===== src/rtl/midi_pkg.sv =====
// midi_pkg: shared MIDI status constants, message word type and FSM state encodings.
package midi_pkg;
    localparam int MIDI_BAUD = 31250;
    localparam logic [7:0] ST_NOTE_OFF = 8'h80;
    localparam logic [7:0] ST_PROG     = 8'hC0;
    localparam logic [7:0] ST_CHPRESS  = 8'hD0;
    localparam logic [7:0] ST_SYS      = 8'hF0;
    localparam logic [7:0] ST_RT       = 8'hF8;
    typedef logic [23:0] midi_msg_t;
    typedef enum logic [2:0] {U_IDLE, U_START, U_DATA, U_STOP, U_WAIT_HIGH} uart_state_t;
    typedef enum logic [1:0] {WAIT_STATUS, WAIT_D1, WAIT_D2} parse_state_t;
    // Program change and channel pressure carry a single data byte.
    function automatic logic is_two_byte(input logic [7:0] st);
        return st >= ST_PROG && st < ST_CHPRESS + 8'h10;
    endfunction
endpackage


===== src/rtl/midi_uart_rx.sv =====
// midi_uart_rx: synchronised oversampling UART receiver, emits byte_vld / frame_err pulses.
module midi_uart_rx
    import midi_pkg::*;
#(
    parameter int CLK_HZ = 50000000,
    parameter int BAUD   = MIDI_BAUD
) (
    input  logic       clk,
    input  logic       rst_n,
    input  logic       midi_rx,
    output logic [7:0] data,
    output logic       byte_vld,
    output logic       frame_err
);
    localparam int BIT_DIV = CLK_HZ / BAUD;
    localparam int CW = $clog2(BIT_DIV);
    localparam logic [CW-1:0] FULL = CW'(BIT_DIV - 1);
    localparam logic [CW-1:0] HALF = CW'(BIT_DIV / 2 - 1);
    uart_state_t state, nxt;
    logic sync1, rx, rx_d;
    logic [CW-1:0] cnt;
    logic [2:0] idx;
    logic [7:0] shreg;
    logic tick, fall;
    assign tick = (state == U_START) ? cnt == HALF : cnt == FULL;
    assign fall = rx_d && !rx;
    assign data = shreg;
    always_ff @(posedge clk or negedge rst_n) begin
        if (!rst_n) begin
            sync1 <= 1'b1;
            rx    <= 1'b1;
            rx_d  <= 1'b1;
            state <= U_IDLE;
        end else begin
            sync1 <= midi_rx;
            rx    <= sync1;
            rx_d  <= rx;
            state <= nxt;
        end
    end
    always_comb begin
        nxt = state;
        case (state)
            U_IDLE:      nxt = fall ? U_START : U_IDLE;
            U_START:     nxt = !tick ? U_START : (rx ? U_IDLE : U_DATA);
            U_DATA:      nxt = (tick && idx == 3'd7) ? U_STOP : U_DATA;
            U_STOP:      nxt = !tick ? U_STOP : (rx ? U_IDLE : U_WAIT_HIGH);
            U_WAIT_HIGH: nxt = rx ? U_IDLE : U_WAIT_HIGH;
            default:     nxt = U_IDLE;
        endcase
    end
    always_comb begin
        byte_vld  = state == U_STOP && tick && rx;
        frame_err = state == U_STOP && tick && !rx;
    end
    // The period counter restarts at every sample point and idles at zero.
    always_ff @(posedge clk or negedge rst_n) begin
        if (!rst_n) begin
            cnt   <= '0;
            idx   <= '0;
            shreg <= '0;
        end else begin
            cnt <= (tick || state == U_IDLE || state == U_WAIT_HIGH) ? '0 : cnt + 1'b1;
            idx <= (state == U_START) ? 3'd0 : (state == U_DATA && tick) ? idx + 3'd1 : idx;
            if (state == U_DATA && tick) shreg <= {rx, shreg[7:1]};
        end
    end
endmodule


===== src/rtl/midi_rx_parser.sv =====
// midi_rx_parser: assembles MIDI channel-voice messages (with running status)
// from the serial line into a 24-bit word with a one-cycle ready strobe.
module midi_rx_parser
    import midi_pkg::*;
#(
    parameter int CLK_HZ = 50000000,
    parameter int BAUD   = MIDI_BAUD
) (
    input  logic        CLK,
    input  logic        RST_N,
    input  logic        MIDI_RX,
    output logic [23:0] MIDI_MSG,
    output logic        MIDI_MSG_RDY,
    output logic        FRAME_ERR
);
    logic [7:0] b, rs, d1;
    logic vld, rs_vld, is_ch, is_sys, take_d1, take_d2, emit;
    midi_msg_t msg_nxt;
    parse_state_t state, nxt;
    midi_uart_rx #(.CLK_HZ(CLK_HZ), .BAUD(BAUD)) u_uart (
        .clk(CLK), .rst_n(RST_N), .midi_rx(MIDI_RX),
        .data(b), .byte_vld(vld), .frame_err(FRAME_ERR)
    );
    assign is_ch   = b >= ST_NOTE_OFF && b < ST_SYS;
    assign is_sys  = b >= ST_SYS && b < ST_RT;
    assign take_d1 = !b[7] && (state == WAIT_D1 || (state == WAIT_STATUS && rs_vld));
    assign take_d2 = !b[7] && state == WAIT_D2;
    always_ff @(posedge CLK or negedge RST_N) begin
        if (!RST_N) state <= WAIT_STATUS;
        else        state <= nxt;
    end
    // Real-time bytes match none of the branches and leave everything untouched.
    always_comb begin
        nxt = state;
        if (vld)
            nxt = is_ch   ? WAIT_D1 :
                  is_sys  ? WAIT_STATUS :
                  take_d1 ? (is_two_byte(rs) ? WAIT_STATUS : WAIT_D2) :
                  take_d2 ? WAIT_STATUS : state;
    end
    always_comb begin
        emit    = vld && (take_d2 || (take_d1 && is_two_byte(rs)));
        msg_nxt = take_d2 ? {rs, d1, b} : {rs, b, 8'h00};
    end
    always_ff @(posedge CLK or negedge RST_N) begin
        if (!RST_N) begin
            rs           <= '0;
            rs_vld       <= 1'b0;
            d1           <= '0;
            MIDI_MSG     <= '0;
            MIDI_MSG_RDY <= 1'b0;
        end else begin
            MIDI_MSG_RDY <= emit;
            if (emit) MIDI_MSG <= msg_nxt;
            if (vld && is_ch) begin
                rs     <= b;
                rs_vld <= 1'b1;
            end
            if (vld && is_sys) rs_vld <= 1'b0;
            if (vld && take_d1) d1 <= b;
        end
    end
endmodule


===== config.mk =====
export PLATFORM = asap7
export DESIGN_NAME = midi_rx_parser
export DESIGN_NICKNAME = d
export VERILOG_FILES = /design/src/rtl/midi_pkg.sv /design/src/rtl/midi_uart_rx.sv /design/src/rtl/midi_rx_parser.sv
export SDC_FILE = /design/constraint.sdc
export NUM_CORES = 1
export LEC_CHECK = 0
export BUFFER_PORTS_ARGS = -buffer_cell BUFx2_ASAP7_75t_R
export CAP_MARGIN = 10
export CELL_PAD_IN_SITES_DETAIL_PLACEMENT = 1
export CELL_PAD_IN_SITES_GLOBAL_PLACEMENT = 1
export CORE_UTILIZATION = 53
export CORNER = TC
export CTS_CLUSTER_DIAMETER = 5
export DETAILED_ROUTE_END_ITERATION = 6
export GPL_ROUTABILITY_DRIVEN = 0
export PLACE_DENSITY_LB_ADDON = 0.1
export SYNTH_ARGS = -nofsm -noshare
export SYNTH_HDL_FRONTEND = slang
export SYNTH_SLANG_ARGS = --single-unit

===== constraint.sdc =====
# times in ps, capacitances in fF
create_clock -name CLK -period 990 [get_ports CLK]
set_input_delay 49.5 -clock CLK [delete_from_list [all_inputs] [get_ports CLK]]
set_output_delay 49.5 -clock CLK [all_outputs]
set_load 2 [all_outputs]

==> results.txt <==
- The run finished with clean final reports.
- The final number of max-transition violations was 0.
- Crit end category: output port
* Pin count of the biggest net entering global routing: 72
* Part of the power in combinational logic: 12.1%
- After technology mapping, the gate count stands at 334.
- Antenna diode instance count: 0
- Clock insertion delay at the later pin of the skew report: 64 ps
- Number of port buffers: 27
- Portion of total power attributed to sequential cells: 47.2%
- The internal power of the cells totals 0.0000799 W.
- Reported net switching power: 0.0000430 W
- After clock tree synthesis, the clock-pin slew on the worst setup and hold paths is 38 ps.
* Synth Cell Area: 50.3 µm²
* Clock tree root driver cell: BUFx2_ASAP7_75t_R
* Post-Route Skew: 7.73 ps
- Critical path data arrival time: 387 ps
- Summed over all layers, the global routing overflow is 0.
- Clock share of power: 40.7%
- CP Data Required Time: 941 ps
* Per-cell via count in the routed design: 6.35
- Registers take 26.9 µm².
* Layout overhead on the synthesized area: 14.9%
- The tree built by TritonCTS fans out to 71 sinks.
* Maximum fanout encountered on the critical timing path: 9
- Once placement completed, the tool counted placed cells totaling 489.
- The first global-routing pass estimated 1.47 mm of wire.
- For this run, the number of Yosys warnings is 1.
* Number of failing hold endpoints at the final stage: 0
- Wires add up to 890 µm.
* Post-synthesis sequential area ratio: 53.5%
* Proportion of synthesized flip-flops having asynchronous set or reset: 100%
- The final route contains 3,220 vias.
* Final hold slack: 12.0 ps
- Number of routed nets with antenna violations: 0
- Layout net count: 435
- The H-tree was split into 3 levels.
- The first TritonRoute pass finished after 3 iterations.
- The floorplan has 35 rows.
- TritonCTS clock tree: done
- CTS-repair resized insts: 0
* Final instance count without filler cells: 507
- The die is 11.7 µm tall.
- Maximum operating frequency: 2.29 GHz
* Drt initial violations: 101
* Number of flip-flops and latches in the synthesized netlist: 71
* Routed WL per cell: 1.76 µm
- Total length of routed M4 wires: 56 µm
- WL M3: 486 µm
- The die covers 138 µm².
- The critical path is of the reg2out type.
* Number of top-level pins: 29
* Max-Slew Margin vs Limit: 24.5%
- Routed length on M2: 325 µm
- In the global route stage, overall resource usage came out at 8.24%.
* Power density cells: 2120 nW/µm²
- STA classifies the critical path startpoint as a flop.
- The top cell types in the final layout, fill and taps aside, are 71 x DFFASRHQNx1_ASAP7_75t_R, 71 x TIEHIx1_ASAP7_75t_R, 55 x INVx1_ASAP7_75t_R, 39 x NAND2x1_ASAP7_75t_R, 39 x BUFx2_ASAP7_75t_R.
- The via count of the first global-routing pass came to 3,105.
- Share of cells above drive strength 1: 24.7%
- Buffers inserted during clock tree synthesis total 9.
- Post-synthesis cell type count: 32
- Lkg Pwr: 41.6 nW
- For the pin with the worst max-slew slack, the measured transition is 242 ps.
- Net switching share of the total power: 35.0%
* Share of the clock period used by the worst path after layout: 44.1%
- Flip-flop cell with the highest count after synthesis: DFFASRHQNx1_ASAP7_75t_R
- Cells fill 63.0% of the core in the end.
- Final min period: 436 ps
* Number of DRC violations after detailed routing: 0
- Worst ir drop on vdd: 0.000735 V
* Total core area: 91.9 µm²
- Summing all multi-input logic gate instances after layout gives 19.6 µm².
- The layout has 688 filler cells.
- Setup repair after global routing left no endpoint under its margin.
- Starting utilization of the core area: 54.8%
* Per-instance average area after synthesis: 0.151 µm²
- Number of violations of the max-capacitance limit: 0
- In this run the worst hold path is classified as in2reg.
- The die is 11.7 µm wide.
- Setup violations remaining at the end of the flow were counted as 0.
- Setup total negative slack on the finished layout was measured at 0 ps.
- Worst-case clock buffer depth: 2
* Half-perimeter wire length after placement: 645 µm
* Top routing layer in use: M5
==> Yosys cell counts (all sizes together) (5+ instances only) <==
master     instances  area (µm²)
OAI21             11        1.28
DFFASRHQN         71        26.9
AND3              16        1.41
AO221              7        1.02
AOI21              5       0.583
OR4                8       0.846
INV               56        2.46
AND2               8       0.700
BUF               13        1.24
NAND2             39        3.41
AO21               8       0.714
OA21              34        3.47
OR3               20        1.75
NOR2              10       0.875
==> what timing repair did <==
item / 4_1_cts / 5_1_grt
hold buffers: 2 / 0
setup buffers: 0 / 0
endpoints found under the hold margin: 1 / 0
==> flip-flops by register name, indices dropped and copies added (netlist names) <==
name,cells
u_uart.idx,3
rs,8
MIDI_MSG,23
rs_vld,1
u_uart.rx_d,1
u_uart.cnt,11
u_uart.rx,1
state,2
d1,8
u_uart.state,3
MIDI_MSG_RDY,1
u_uart.data,8
u_uart.sync1,1
==> stage by stage <==
stage / power (W) / area (µm²) / worst slack [ps]
floorplan: 0.0000711 / 53.4 / 659
global placement: 0.0000740 / 56.3 / 613
detailed placement: 0.0000744 / 56.3 / 605
CTS: 0.000123 / 57.9 / 553
global route: 0.000127 / 57.9 / 538
finish: 0.000123 / 57.9 / 554
==> power by group through the flow <==
stage	Clock (W)	Sequential [W]	Combinational, W
3_5_place_dp	0	0.0000599	0.0000145
3_3_place_gp	0	0.0000597	0.0000143
2_1_floorplan	0	0.0000594	0.0000118
6_report	0.0000501	0.0000580	0.0000148
5_1_grt	0.0000534	0.0000582	0.0000157
4_1_cts	0.0000507	0.0000580	0.0000147
==> worst paths after layout <==
check                                 from              end  slack [ps]  depth (start not counted)
min reg2reg                   u_uart.sync1        u_uart.rx          48                          1
min in group asynchronous            RST_N      MIDI_MSG[5]          21                          2
min                                MIDI_RX     u_uart.sync1          12                          3
max                        u_uart.state[1]        FRAME_ERR         554                          6
max reg2reg                u_uart.state[1]  u_uart.state[0]         601                          6
max in group asynchronous            RST_N      u_uart.rx_d         884                          2
==> layout make-up <==
| cell class | count | share of cell area [%] |
|---|---|---|
| clock inverter | 4 | 0.580 |
| tie | 72 | 5.44 |
| sequential | 71 | 46.5 |
| multi-input combinational | 192 | 33.9 |
| tap | 70 | 3.53 |
| clock buffer | 12 | 1.92 |
| inverter | 56 | 4.26 |
| timing repair buffer | 30 | 3.81 |
==> worst max-delay path: stages (launching register included) <==
cell and delay, ps:
DFFASRHQNx1_ASAP7_75t_R 96, INVx1_ASAP7_75t_R 29, OR3x1_ASAP7_75t_R 45, OR4x2_ASAP7_75t_R 62
NAND2x1_ASAP7_75t_R 26, AND5x1_ASAP7_75t_R 42, BUFx2_ASAP7_75t_R 23
==> routing by layer <==
layer | global-route usage [%] | up-vias
M1 | - | 1227
M2 | 17.2 | 1861
M3 | 18.5 | 109
M4 | 1.96 | 23
M5 | 2.45 | 0
M6 | 0 | 0
M7 | 0 | -
==> cell families (layout without fill, tap and decap cells) <==
family          count (synthesis)  after routing  synth area share [%]
other cells                     2             72                 0.174
compound gates                 71             71                  15.9
buf+inv                        69            102                  7.36
flops                          71             71                  53.5
xor+xnor                        4              4                  1.27
simple gates                  117            117                  21.8
Note: power is estimated with default switching activity, not from simulation.
